--- config.mk ---
export PLATFORM = asap7
export DESIGN_NAME = cpu_ddr_bridge_arbiter
export DESIGN_NICKNAME = d
export VERILOG_FILES = /design/src/rtl/cpu_ddr_bridge_arbiter.sv
export SDC_FILE = /design/constraint.sdc
export NUM_CORES = 1
export LEC_CHECK = 0
export ABC_AREA = 1
export BUFFER_PORTS_ARGS = -buffer_cell BUFx4_ASAP7_75t_R
export CAP_MARGIN = 10
export CORE_MARGIN = 1
export CORE_UTILIZATION = 38
export CORNER = BC
export CTS_CLUSTER_SIZE = 25
export DETAILED_ROUTE_END_ITERATION = 16
export HOLD_SLACK_MARGIN = 3.0
export PLACE_DENSITY = 0.82
export SYNTH_ARGS = -nofsm -noshare
export SYNTH_HDL_FRONTEND = slang
export SYNTH_SLANG_ARGS = --single-unit
--- constraint.sdc ---
# times in ps, capacitances in fF
create_clock -name slave_clk -period 340 [get_ports slave_clk]
set_clock_uncertainty 10 [all_clocks]
set_input_delay 34 -clock slave_clk [delete_from_list [all_inputs] [get_ports slave_clk]]
set_output_delay 34 -clock slave_clk [all_outputs]
set_load 10 [all_outputs]
--- src/rtl/cpu_ddr_bridge_arbiter.sv ---
// Two-requester Avalon-MM arbiter in front of the CPU-to-DDR bridge slave port, with read-ID
// tracking. Define CPU_DDR_ARB_ROUND_ROBIN_EN for round-robin; default is fixed priority (r0 > r1).
module cpu_ddr_bridge_arbiter #(
  parameter int unsigned MAX_PENDING = 8,
  parameter int unsigned PW          = 4
) (
  input  logic        slave_clk,
  input  logic        slave_reset_n,

  input  logic [23:0] r0_address,
  input  logic [3:0]  r0_byteenable,
  input  logic        r0_read,
  input  logic        r0_write,
  input  logic [31:0] r0_writedata,
  output logic        r0_waitrequest,
  output logic [31:0] r0_readdata,
  output logic        r0_readdatavalid,

  input  logic [23:0] r1_address,
  input  logic [3:0]  r1_byteenable,
  input  logic        r1_read,
  input  logic        r1_write,
  input  logic [31:0] r1_writedata,
  output logic        r1_waitrequest,
  output logic [31:0] r1_readdata,
  output logic        r1_readdatavalid,

  output logic [23:0] br_address,
  output logic [3:0]  br_byteenable,
  output logic        br_read,
  output logic        br_write,
  output logic [31:0] br_writedata,
  input  logic        br_waitrequest,
  input  logic [31:0] br_readdata,
  input  logic        br_readdatavalid,

  output logic        err_unexpected_rdv
);

  localparam int unsigned AW = $clog2(MAX_PENDING);

  localparam logic [1:0] IDLE = 2'd0;
  localparam logic [1:0] GNT0 = 2'd1;
  localparam logic [1:0] GNT1 = 2'd2;

  logic [1:0]             state_q, state_d;
  logic [PW-1:0]          pend_cnt_q;
  logic [AW-1:0]          wr_ptr_q, rd_ptr_q;
  logic [MAX_PENDING-1:0] id_fifo_q;
  logic                   err_q;

  logic req0, req1, gnt0, gnt1, full, blk0, blk1, acc0, acc1;
  logic push, push_id, pend_nz, pop, head_id;
  logic idle_winner, sw0, sw1;

  assign req0 = r0_read | r0_write;
  assign req1 = r1_read | r1_write;
  assign gnt0 = (state_q == GNT0);
  assign gnt1 = (state_q == GNT1);
  assign full = (pend_cnt_q == PW'(MAX_PENDING));

  // A read at the pending limit is held back from the bridge until a slot frees.
  assign blk0 = gnt0 & r0_read & full;
  assign blk1 = gnt1 & r1_read & full;
  assign acc0 = gnt0 & req0 & ~br_waitrequest & ~blk0;
  assign acc1 = gnt1 & req1 & ~br_waitrequest & ~blk1;

  assign push    = (acc0 & r0_read) | (acc1 & r1_read);
  assign push_id = acc1;
  assign pend_nz = (pend_cnt_q != '0);
  assign pop     = br_readdatavalid & pend_nz;
  assign head_id = id_fifo_q[rd_ptr_q];

`ifdef CPU_DDR_ARB_ROUND_ROBIN_EN
  logic last_q;

  // On a tie the requester that did not win last goes next.
  assign idle_winner = (req0 & req1) ? ~last_q : req1;
  assign sw0 = req1;
  assign sw1 = req0;

  always_ff @(posedge slave_clk or negedge slave_reset_n) begin
    if (!slave_reset_n) begin
      last_q <= 1'b1;
    end else if (acc0) begin
      last_q <= 1'b0;
    end else if (acc1) begin
      last_q <= 1'b1;
    end
  end
`else
  assign idle_winner = ~req0;
  assign sw0 = 1'b0;
  assign sw1 = req0;
`endif

  always_comb begin
    state_d = state_q;
    case (state_q)
      IDLE: begin
        if (req0 | req1) state_d = idle_winner ? GNT1 : GNT0;
      end
      GNT0: begin
        if (acc0) begin
          if (sw0) state_d = GNT1;
        end else if (!req0) begin
          state_d = IDLE;
        end
      end
      GNT1: begin
        if (acc1) begin
          if (sw1) state_d = GNT0;
        end else if (!req1) begin
          state_d = IDLE;
        end
      end
      default: state_d = IDLE;
    endcase
  end

  always_comb begin
    br_address     = '0;
    br_byteenable  = '0;
    br_read        = 1'b0;
    br_write       = 1'b0;
    br_writedata   = '0;
    r0_waitrequest = 1'b1;
    r1_waitrequest = 1'b1;
    case (state_q)
      GNT0: begin
        br_address     = r0_address;
        br_byteenable  = r0_byteenable;
        br_read        = r0_read & ~full;
        br_write       = r0_write;
        br_writedata   = r0_writedata;
        r0_waitrequest = blk0 | br_waitrequest;
      end
      GNT1: begin
        br_address     = r1_address;
        br_byteenable  = r1_byteenable;
        br_read        = r1_read & ~full;
        br_write       = r1_write;
        br_writedata   = r1_writedata;
        r1_waitrequest = blk1 | br_waitrequest;
      end
      default: ;
    endcase
  end

  assign r0_readdatavalid   = pop & ~head_id;
  assign r1_readdatavalid   = pop & head_id;
  assign r0_readdata        = br_readdata;
  assign r1_readdata        = br_readdata;
  assign err_unexpected_rdv = err_q;

  always_ff @(posedge slave_clk or negedge slave_reset_n) begin
    if (!slave_reset_n) begin
      state_q    <= IDLE;
      pend_cnt_q <= '0;
      wr_ptr_q   <= '0;
      rd_ptr_q   <= '0;
      id_fifo_q  <= '0;
      err_q      <= 1'b0;
    end else begin
      state_q <= state_d;
      if (push) begin
        id_fifo_q[wr_ptr_q] <= push_id;
        wr_ptr_q            <= wr_ptr_q + AW'(1);
      end
      if (pop) rd_ptr_q <= rd_ptr_q + AW'(1);
      if (push && !pop) begin
        pend_cnt_q <= pend_cnt_q + PW'(1);
      end else if (pop && !push) begin
        pend_cnt_q <= pend_cnt_q - PW'(1);
      end
      if (br_readdatavalid && !pend_nz) err_q <= 1'b1;
    end
  end

endmodule

==> run_results.csv, run 1 <==
group,metric,value,unit
status,outcome,"finished clean",
clock_network,cts-root-buf,"BUFx2",
placement,place_congestion,0.5308,
timing,rsz0062_at_grt,"false",
pwr,p_leak,30.92,nW
setup_path,cp_cell_sequence,"INVx4 > NOR2x2 > BUFx3 > OA211x2 > BUFx4",
die,rows,35,
clock_network,clock_latency,34,ps
routing,vias_per_cell,6.351,
global_routing,grt_usage,10.05,%
logic_synthesis,syn_avg_cell_area,0.1195,um^2
die,die_y,11.76,um
placement,placed_cells,511,
routing,wl_per_cell,2.319,um
logic_synthesis,synth_ff_type,"DFFASRHQNx1",
clock_network,clk_path_buf_depth,2,
clock_network,htree_levels,1,
logic_synthesis,synth_cell_types,29,
finish,syn_to_final_growth,48.89,%
run,cap_violations,0,
die,ios,291,
setup_path,startpoint_type,"flop",
pwr,peakVddDrop,8.234,mV
global_routing,grt_pass1_wl,1769,um
placement,post-dp-hpwl,1059,um
finish,final_area,53.90,um^2
clock_network,cts_setup_buffers,0,
clock_network,cts_tree,"built",
setup_path,cp_data_arrival_time,242,ps
die,die_area,138.3,um^2
clock_network,cts_repair_resize_count,0,
pwr,power_density,28000,nW/um^2
finish,finalNonFillerCells,518,
setup_path,max_stage_delay,66,ps
routing,ant_nets,0,
placement,place_area,53.39,um^2
finish,layout_common_cells,"194 x BUFx4, 61 x AO22x1, 28 x NAND2x1",
timing,finalSetupViolCount,0,
finish,nNetsFinal,610,
finish,multi_input_area,21.21,um^2
global_routing,grt-ovfl-total,0,
min_path,holdCritPathClass,"in -> reg",
die,fp.dieW,11.76,um
logic_synthesis,synth_area,36.20,um^2
finish,seqCellArea,7.961,um^2
die,placeableCoreArea,91.85,um^2
setup_path,end_kind,"output pin",
finish,n_antenna_cell,0,
finish,fillers,488,
logic_synthesis,async_flop_share,100.0,%
global_routing,grt_max_degree,64,
timing,min_period,285.6,ps
setup_path,critPathMaxFanout,63,
timing,final.setup.tns,0,ps
placement,io_buffer_count,194,
routing,drt_iter0_drc,55,
clock_network,numCtsBuffers,3,
logic_synthesis,syn-instance-count,303,
timing,max_freq,3501,MHz
die,start_util,39.41,%
finish,drive_above_1_share,54.69,%
timing,finalHoldViolCount,0,
timing,drv_slew,0,
timing,period_share,84.01,%
logic_synthesis,ys_ff_latch,21,
timing,max_slew_margin,72.18,%
clock_network,clkSinkCount,21,
routing,num_vias,3290,
timing,tightestPinTransition,89.03,ps
logic_synthesis,synth_warnings,1,
routing,drt_pass1_iterations,2,
pwr,total_power,0.001509,W
setup_path,required,296,ps
clock_network,path_clk_slew,26,ps
global_routing,grt_pass1_vias,3325,
finish,final_common_cell,"BUFx4",
routing,remaining_drc_errors,0,
setup_path,crit_type,"reg -> out",
logic_synthesis,yosysSeqAreaShare,21.99,%
routing,drt-total-wl,1201,um
setup_path,cpMaxStageDelayCell,"DFFASRHQNx1",
==> worst max-delay path: cells and delay by family, from the launching register on <==
kind | cells | cell delay [ps]
simple gates | 1 | 11
flops | 1 | 66
compound gates | 1 | 38
buf+inv | 3 | 79
==> cell type report <==
| class | count | area share (%) |
|---|---|---|
| tie | 21 | 1.704 |
| inverter | 27 | 2.380 |
| timing repair buffer | 199 | 37.46 |
| clock buffer | 4 | 0.5410 |
| sequential | 21 | 14.77 |
| tap | 70 | 3.787 |
| multi-input combinational | 176 | 39.36 |
==> power breakdown <==
group / total (W) / internal [W] / leakage (nW) / switching [W]
Combinational: 0.00126 / 0.000470 / 28.3 / 0.000787
Sequential: 0.000209 / 0.000157 / 2.42 / 0.0000517
Clock: 0.0000438 / 0.0000158 / 0.174 / 0.0000280
==> cells by family (layout without fill, tap and decap cells) <==
group	Yosys count	count (layout)	synth area share, %
buffers and inverters	105	230	19.29
AO/OA/AOI/OAI	91	91	31.21
AND/OR/NAND/NOR	75	75	22.67
flip-flops	21	21	21.99
XOR/XNOR	9	9	4.148
adder cells (fa/ha/maj)	1	1	0.5638
other	1	21	0.1208
==> worst paths after layout <==
path,slack (ps),startpoint,cells after the start,to
min in group asynchronous,13,slave_reset_n,3,pend_cnt_q[2]
max,54,state_q[1],5,br_read
max in group asynchronous,271,slave_reset_n,4,pend_cnt_q[1]
min,5,br_readdatavalid,2,err_unexpected_rdv
max reg2reg,72,state_q[1],13,pend_cnt_q[2]
min reg2reg,30,id_fifo_q[7],1,id_fifo_q[7]
==> synth_stat cells (2+ instances only) <==
library cell,instances,area [um^2]
OAI21x1,11,1.283
NAND2x2,9,1.312
XOR2x2,5,0.8019
AO21x1,6,0.5249
NAND2x1,28,2.449
NOR3x1,3,0.4811
AO22x1,61,8.004
AOI21x1,4,0.4666
NOR2x1,11,0.9623
DFFASRHQNx1,21,7.961
AND3x1,4,0.3499
INVx1,22,0.9623
NOR2x2,9,1.312
XOR2x1,4,0.6998
OR2x2,3,0.2624
BUFx2,77,5.613
OR4x1,3,0.3062
AO221x1,2,0.2916
AND2x2,2,0.1750
OA21x2,6,0.6124
INVx2,4,0.2333
==> state kept, by name (all words and copies together) (netlist names) <==
name                cells
rd_ptr_q                3
err_unexpected_rdv      1
wr_ptr_q                3
id_fifo_q               8
state_q                 2
pend_cnt_q              4
==> per-stage QoR <==
| step | worst slack [ps] | util (%) | hold slack [ps] |
|---|---|---|---|
| after global routing | 46.62 | 58.68 | 3.259 |
| after CTS | 59.66 | 58.68 | 4.560 |
| after detailed placement | 75.25 | 58.13 | 29.75 |
| after global placement | 79.93 | 58.13 | 29.59 |
| final | 54.37 | 58.68 | 5.215 |
| after floorplan | 85.88 | - | 7.097 |
==> layer usage <==
| metal | global-route usage [%] | vias up | share of wire (%) | wire [um] |
|---|---|---|---|---|
| M5 | 8.290 | 49 | 16 | 196 |
| M1 | - | 1234 | - | - |
| M7 | 0 | - | 0 | 0 |
| M2 | 18.14 | 1562 | 28 | 332 |
| M4 | 6.840 | 176 | 19 | 223 |
| M3 | 16.62 | 267 | 36 | 434 |
| M6 | 1.244 | 2 | 1.2 | 14 |
==> what timing repair did <==
| action | 4_1_cts | 5_1_grt |
|---|---|---|
| hold buffers | 3 | 0 |
| endpoints found under the hold margin | 21 | 0 |
| setup endpoints to repair | 0 | 0 |
Power figures use the tool's default switching activity.
==> run 2: changes to the inputs <==
CORE_UTILIZATION = 35   (was 38)
PLACE_DENSITY = 0.8   (was 0.82)
clock period = 240 ps   (was 340 ps; I/O delays follow)
==> run_results.csv, run 2 (synthesis results as in run 1) <==
group,metric,value,unit
status,outcome,"finished, violations left",
status,violations,"setup timing",
timing,final.setup.tns,-216.1,ps
clock_network,clk_path_buf_depth,2,
global_routing,grt-ovfl-total,0,
min_path,hold_start,"br_readdatavalid",
placement,place_ws,-4.805,ps
clock_network,htree_levels,1,
setup_path,required,206,ps
setup_path,startpoint_type,"flop",
setup_path,critPathMaxFanout,63,
run,cap_violations,0,
routing,remaining_drc_errors,0,
routing,m3_length,576,um
clock_network,path_clk_slew,31,ps
pwr,power_frac_seq,10.7,%
die,fp.dieW,12.17,um
routing,num_vias,3618,
setup_path,crit_type,"reg -> out",
pwr,p_sw_share,52.26,%
setup_path,r2r-start,"state_q[0]",
timing,setup_ws,-16.05,ps
setup_path,reg2reg_depth,13,
finish,finalNonFillerCells,561,
timing,max_slew_margin,74.59,%
global_routing,grt_max_degree,64,
routing,drt-total-wl,1398,um
setup_path,r2r_end,"pend_cnt_q[2]",
timing,max_freq,3906,MHz
pwr,power_density,42300,nW/um^2
global_routing,grt_pass1_vias,3494,
routing,drt-m2-wl,411,um
pwr,power_switching,0.001372,W
setup_path,cp_data_arrival_time,222,ps
finish,nNetsFinal,649,
min_path,hold_end,"err_unexpected_rdv",
placement,post-dp-hpwl,1143,um
pwr,peakVddDrop,16.48,mV
routing,wl_per_cell,2.492,um
placement,io_buffer_count,194,
min_path,whs_path_depth,3,
die,rows,37,
placement,placed_cells,530,
routing,drt_iter0_drc,55,
routing,ant_nets,0,
routing,wl_m4,205,um
timing,finalSetupViolCount,40,
clock_network,clock_latency,37,ps
finish,multi_input_area,22.07,um^2
finish,drive_above_1_share,70.02,%
clock_network,cts-root-buf,"BUFx2",
die,die_area,148.1,um^2
min_path,holdCritPathClass,"in -> reg",
finish,reg_top3,"id_fifo_q (8), pend_cnt_q (4)",
die,start_util,35.89,%
finish,layout_common_cells,"132 x BUFx4, 63 x BUFx6f, 55 x AO22x2",
pwr,cellInternalPower,0.001254,W
clock_network,cts_tree,"built",
routing,drt_pass1_iterations,4,
timing,tightestPinTransition,81.33,ps
routing,vias_per_cell,6.449,
clock_network,numCtsBuffers,3,
finish,final_common_cell,"BUFx4",
global_routing,grt_pass1_wl,1919,um
timing,drv_slew,0,
finish,syn_to_final_growth,71.49,%
finish,fillers,472,
die,die_y,12.17,um
timing,period_share,106.7,%
timing,finalHoldViolCount,0,
finish,n_antenna_cell,0,
timing,min_period,256.0,ps
die,placeableCoreArea,100.9,um^2
pwr,p_leak,41.52,nW
finish,regMostFlops,"id_fifo_q",
setup_path,r2r_slack,-5,ps
pwr,combPwrFrac,86.8,%
finish,largest_reg_flops,8,
die,ios,291,
timing,rsz0062_at_grt,"true",
clock_network,clkSinkCount,21,
setup_path,end_kind,"output pin",
placement,place_congestion,0.5541,
pwr,clkPwrFrac,2.5,%
finish,seqCellArea,7.961,um^2
global_routing,grt_usage,10.41,%
[run 2: cell types whose count changed in the layout (fill, tap and decap cells not counted), sizes merged]
| cell | delta |
|---|---|
| INV | +1 |
| BUF | +38 |
[run 2: metal layers]
layer  global-route usage (%)  vias up  part of all wire, %
M3                      18.26      333                   41
M4                      5.346      168                   15
M1                          -     1312                    -
M2                      19.81     1760                   29
M7                          0        -                    0
M5                      7.573       45                   13
M6                      1.734        0                  1.6
[run 2: cell type report]
cell class	instances	area share, %
sequential	21	12.82
tap	74	3.476
multi-input combinational	176	35.56
clock buffer	3	0.3523
timing repair buffer	238	44.08
tie	21	1.480
inverter	27	2.090
clock inverter	1	0.1409
[run 2: worst max path at each step]
| stage | start | endpoint |
|---|---|---|
| global placement | state_q[0] | pend_cnt_q[2] |
| global route | state_q[0] | pend_cnt_q[2] |
| floorplan | state_q[1] | pend_cnt_q[2] |
| detailed placement | state_q[0] | pend_cnt_q[2] |
| CTS | state_q[0] | pend_cnt_q[2] |
| finish | state_q[1] | br_address[11] |
[run 2: power groups by stage]
stage	clock, W	combinational [W]	sequential, W
2_1_floorplan	0	0.00144	0.000287
3_3_place_gp	0	0.00185	0.000287
3_5_place_dp	0	0.00186	0.000289
4_1_cts	0.0000661	0.00192	0.000281
5_1_grt	0.0000704	0.00233	0.000287
6_report	0.0000661	0.00228	0.000281
[run 2: worst max-delay path, cell delays in order (launching register included)]
cell	delay, ps
DFFASRHQNx1	55
INVx4	12
NOR2x2	13
BUFx16f	20
AO22x2	34
BUFx4	26
[run 2: metrics by stage]
step | utilization [%] | power (W) | area, um^2 | hold slack (ps)
4_1_cts | 56.01 | 0.002266 | 56.50 | 5.257
6_report | 61.54 | 0.002626 | 62.08 | 5.100
5_1_grt | 61.54 | 0.002691 | 62.08 | 4.835
2_1_floorplan | - | 0.001724 | 37.14 | -2.904
3_5_place_dp | 54.46 | 0.002148 | 54.94 | 22.72
3_3_place_gp | 54.46 | 0.002136 | 54.94 | 22.77
[run 2: repair_timing]
| action | CTS | global route |
|---|---|---|
| gates cloned | 1 | 6 |
| hold endpoints to repair | 22 | 0 |
| setup buffers | 6 | 11 |
| pin swaps | 7 | 58 |
| hold buffers | 3 | 0 |
| gates resized for setup | 14 | 187 |
| setup endpoints to repair | 66 | 67 |
==> run 3: changes to the inputs <==
ABC_AREA = unset   (was 1)
CORE_UTILIZATION = 33   (was 35)
PLACE_DENSITY = 0.79   (was 0.8)
==> run_results.csv, run 3 <==
group,metric,value,unit
finish,final_area,52.31,um^2
timing,min_period,233.6,ps
logic_synthesis,yosys.cell_count.top_type,"BUFx2",
setup_path,r2r_end,"pend_cnt_q[2]",
routing,drt-m2-wl,374,um
finish,finalNonFillerCells,507,
logic_synthesis,synth_comb_area_leader,"compound AO/OA/AOI/OAI gates",
setup_path,r2r_slack,6,ps
logic_synthesis,synth_compound_area_share,32.91,%
clock_network,cts_tree,"built",
routing,m3_length,471,um
finish,syn_to_final_growth,61.11,%
finish,final_common_cell,"BUFx4",
logic_synthesis,synth-xor-area-share,4.445,%
logic_synthesis,synth_fa_ha_area_share,0.6286,%
timing,finalHoldViolCount,0,
run,cap_violations,0,
timing,rsz0062_at_grt,"false",
global_routing,grt_pass1_vias,3255,
setup_path,reg2reg_depth,8,
status,outcome,"finished clean",
pwr,power_density,21360,nW/um^2
routing,drt_pass1_iterations,3,
placement,post-dp-hpwl,1069,um
finish,drive_above_1_share,60.46,%
placement,placed_cells,487,
clock_network,clkSinkCount,21,
finish,nNetsFinal,597,
timing,tightestPinTransition,70.33,ps
finish,regMostFlops,"id_fifo_q",
routing,drt_iter0_drc,46,
logic_synthesis,synthTopCellsByArea,"AO22x1 25%, DFFASRHQNx1 25%, BUFx2 18%, XNOR2x2 4.4%, AND4x2 2.9%",
setup_path,crit_type,"reg -> reg",
clock_network,cts-root-buf,"BUFx2",
clock_network,clock_latency,35,ps
logic_synthesis,synth_cell_types,29,
finish,n_antenna_cell,0,
finish,largest_reg_flops,8,
timing,setup_ws,6.381,ps
routing,remaining_drc_errors,0,
setup_path,end_kind,"flop",
die,die_area,142.1,um^2
timing,max_slew_margin,78.02,%
timing,period_share,97.34,%
logic_synthesis,synthSimpleGateAreaFrac,15.90,%
setup_path,cpMaxStageDelayCell,"DFFASRHQNx1",
setup_path,cp_top_family,"simple AND/OR/NAND/NOR gates",
min_path,holdCritPathClass,"in -> reg",
setup_path,cp_data_arrival_time,248,ps
setup_path,r2r-start,"state_q[0]",
routing,wl_per_cell,2.412,um
timing,drv_slew,0,
routing,vias_per_cell,6.682,
global_routing,grt_pass1_wl,1741,um
setup_path,required,255,ps
setup_path,max_stage_delay,52,ps
logic_synthesis,syn-instance-count,273,
routing,num_vias,3388,
die,die_y,11.92,um
routing,drt-total-wl,1223,um
finish,reg_top3,"id_fifo_q (8), pend_cnt_q (4)",
logic_synthesis,synth_top_area_share,24.65,%
die,rows,36,
placement,place_area,50.13,um^2
placement,io_buffer_count,194,
logic_synthesis,synth_warnings,1,
die,fp.dieW,11.92,um
global_routing,grt-ovfl-total,0,
clock_network,htree_levels,1,
logic_synthesis,yosysSeqAreaShare,24.52,%
logic_synthesis,ys_ff_latch,21,
logic_synthesis,synth_ff_type,"DFFASRHQNx1",
logic_synthesis,synth_top_area_cell,"AO22x1",
placement,place_ws,10.54,ps
setup_path,critPathMaxFanout,5,
logic_synthesis,netlist_top_cells_count,"78 x BUFx2, 61 x AO22x1, 21 x DFFASRHQNx1",
global_routing,grt_max_degree,27,
setup_path,crit_buf_inv,1,
pwr,peakVddDrop,5.113,mV
die,ios,291,
finish,utilization,54.46,%
finish,layout_common_cells,"193 x BUFx4, 61 x AO22x1, 21 x DFFASRHQNx1, 21 x TIEHIx1, 18 x INVx1",
placement,place_congestion,0.5487,
global_routing,grt_usage,9.861,%
logic_synthesis,syn_avg_cell_area,0.1189,um^2
timing,finalSetupViolCount,0,
pwr,p_leak,30.45,nW
setup_path,cp_num_cells,8,
timing,max_freq,4280,MHz
logic_synthesis,synth_area,32.47,um^2
die,start_util,33.80,%
min_path,hold_start,"r0_read",
clock_network,numCtsBuffers,3,
min_path,whs_path_depth,3,
setup_path,startpoint_type,"flop",
logic_synthesis,async_flop_share,100.0,%
clock_network,path_clk_slew,26,ps
clock_network,clk_path_buf_depth,2,
timing,final.setup.tns,0,ps
routing,wl_m4,246,um
routing,ant_nets,0,
min_path,hold_end,"state_q[1]",
setup_path,cp_cell_sequence,"INVx2 > OR4x1 > AO21x2 > OR2x2 > FAx1 > AND3x1 > AO21x1 > XNOR2x2",
die,placeableCoreArea,96.05,um^2
==> run 3: timing repair <==
action	in CTS	in global routing
pin swaps	0	1
gates cloned	0	1
setup buffers	5	5
setup endpoints to repair	51	51
gates resized for setup	2	4
hold buffers	5	0
hold endpoints to repair	23	0
==> run 3: metal layers <==
layer / GRT usage (%) / share of wire [%]
M2: 21.20 / 31
M3: 16.87 / 39
M4: 6.969 / 20
M5: 3.833 / 11
M6: 0.2296 / 0.082
M7: 0 / 0
==> run 3: layout make-up <==
cell class                      instances  area (um^2)
Clock buffer                            4       0.4520
Fill cell                             490        43.74
Inverter                               20       0.9040
Multi-Input combinational cell        151        17.70
Sequential cell                        21        7.961
Tap cell                               72        2.100
Tie cell                               21       0.9185
Timing Repair Buffer                  218        22.28
==> run 3: worst min-delay path, cell delays in order <==
cell and delay (ps):
BUFx4 17, NOR2x1 11, AO21x1 15
==> run 3: kinds of logic (layout without fill, tap and decap cells) <==
group / count (synthesis) / count (layout)
buf+inv: 101 / 242
compound gates: 86 / 86
simple gates: 54 / 55
flops: 21 / 21
xor+xnor: 9 / 9
fa+ha+maj: 1 / 1
other cells: 1 / 21
==> run 3: report_power, final <==
part | switching (W) | internal [W] | leakage [nW] | total [W]
clock | 0.0000424 | 0.0000452 | 0.359 | 0.0000876
sequential | 0.0000691 | 0.000222 | 2.51 | 0.000291
combinational | 0.000375 | 0.000363 | 27.6 | 0.000739
total | 0.000487 | 0.000630 | 30.5 | 0.00112
==> run 3: how the worst max path moves through the flow <==
stage	start	end	slack (ps)
2_1_floorplan	state_q[1]	pend_cnt_q[2]	3
3_3_place_gp	state_q[1]	pend_cnt_q[2]	15
3_5_place_dp	state_q[1]	pend_cnt_q[2]	11
4_1_cts	rd_ptr_q[2]	r1_readdatavalid	0.4
5_1_grt	state_q[0]	pend_cnt_q[2]	1
6_report	state_q[0]	pend_cnt_q[2]	6
==> run 3: metrics by stage <==
stage / hold WS [ps] / power (W)
2_1_floorplan: -2.904 / 0.0008970
3_5_place_dp: 23.09 / 0.0009908
4_1_cts: 6.550 / 0.001103
6_report: 8.261 / 0.001117
5_1_grt: 7.104 / 0.001148
3_3_place_gp: 23.24 / 0.0009830
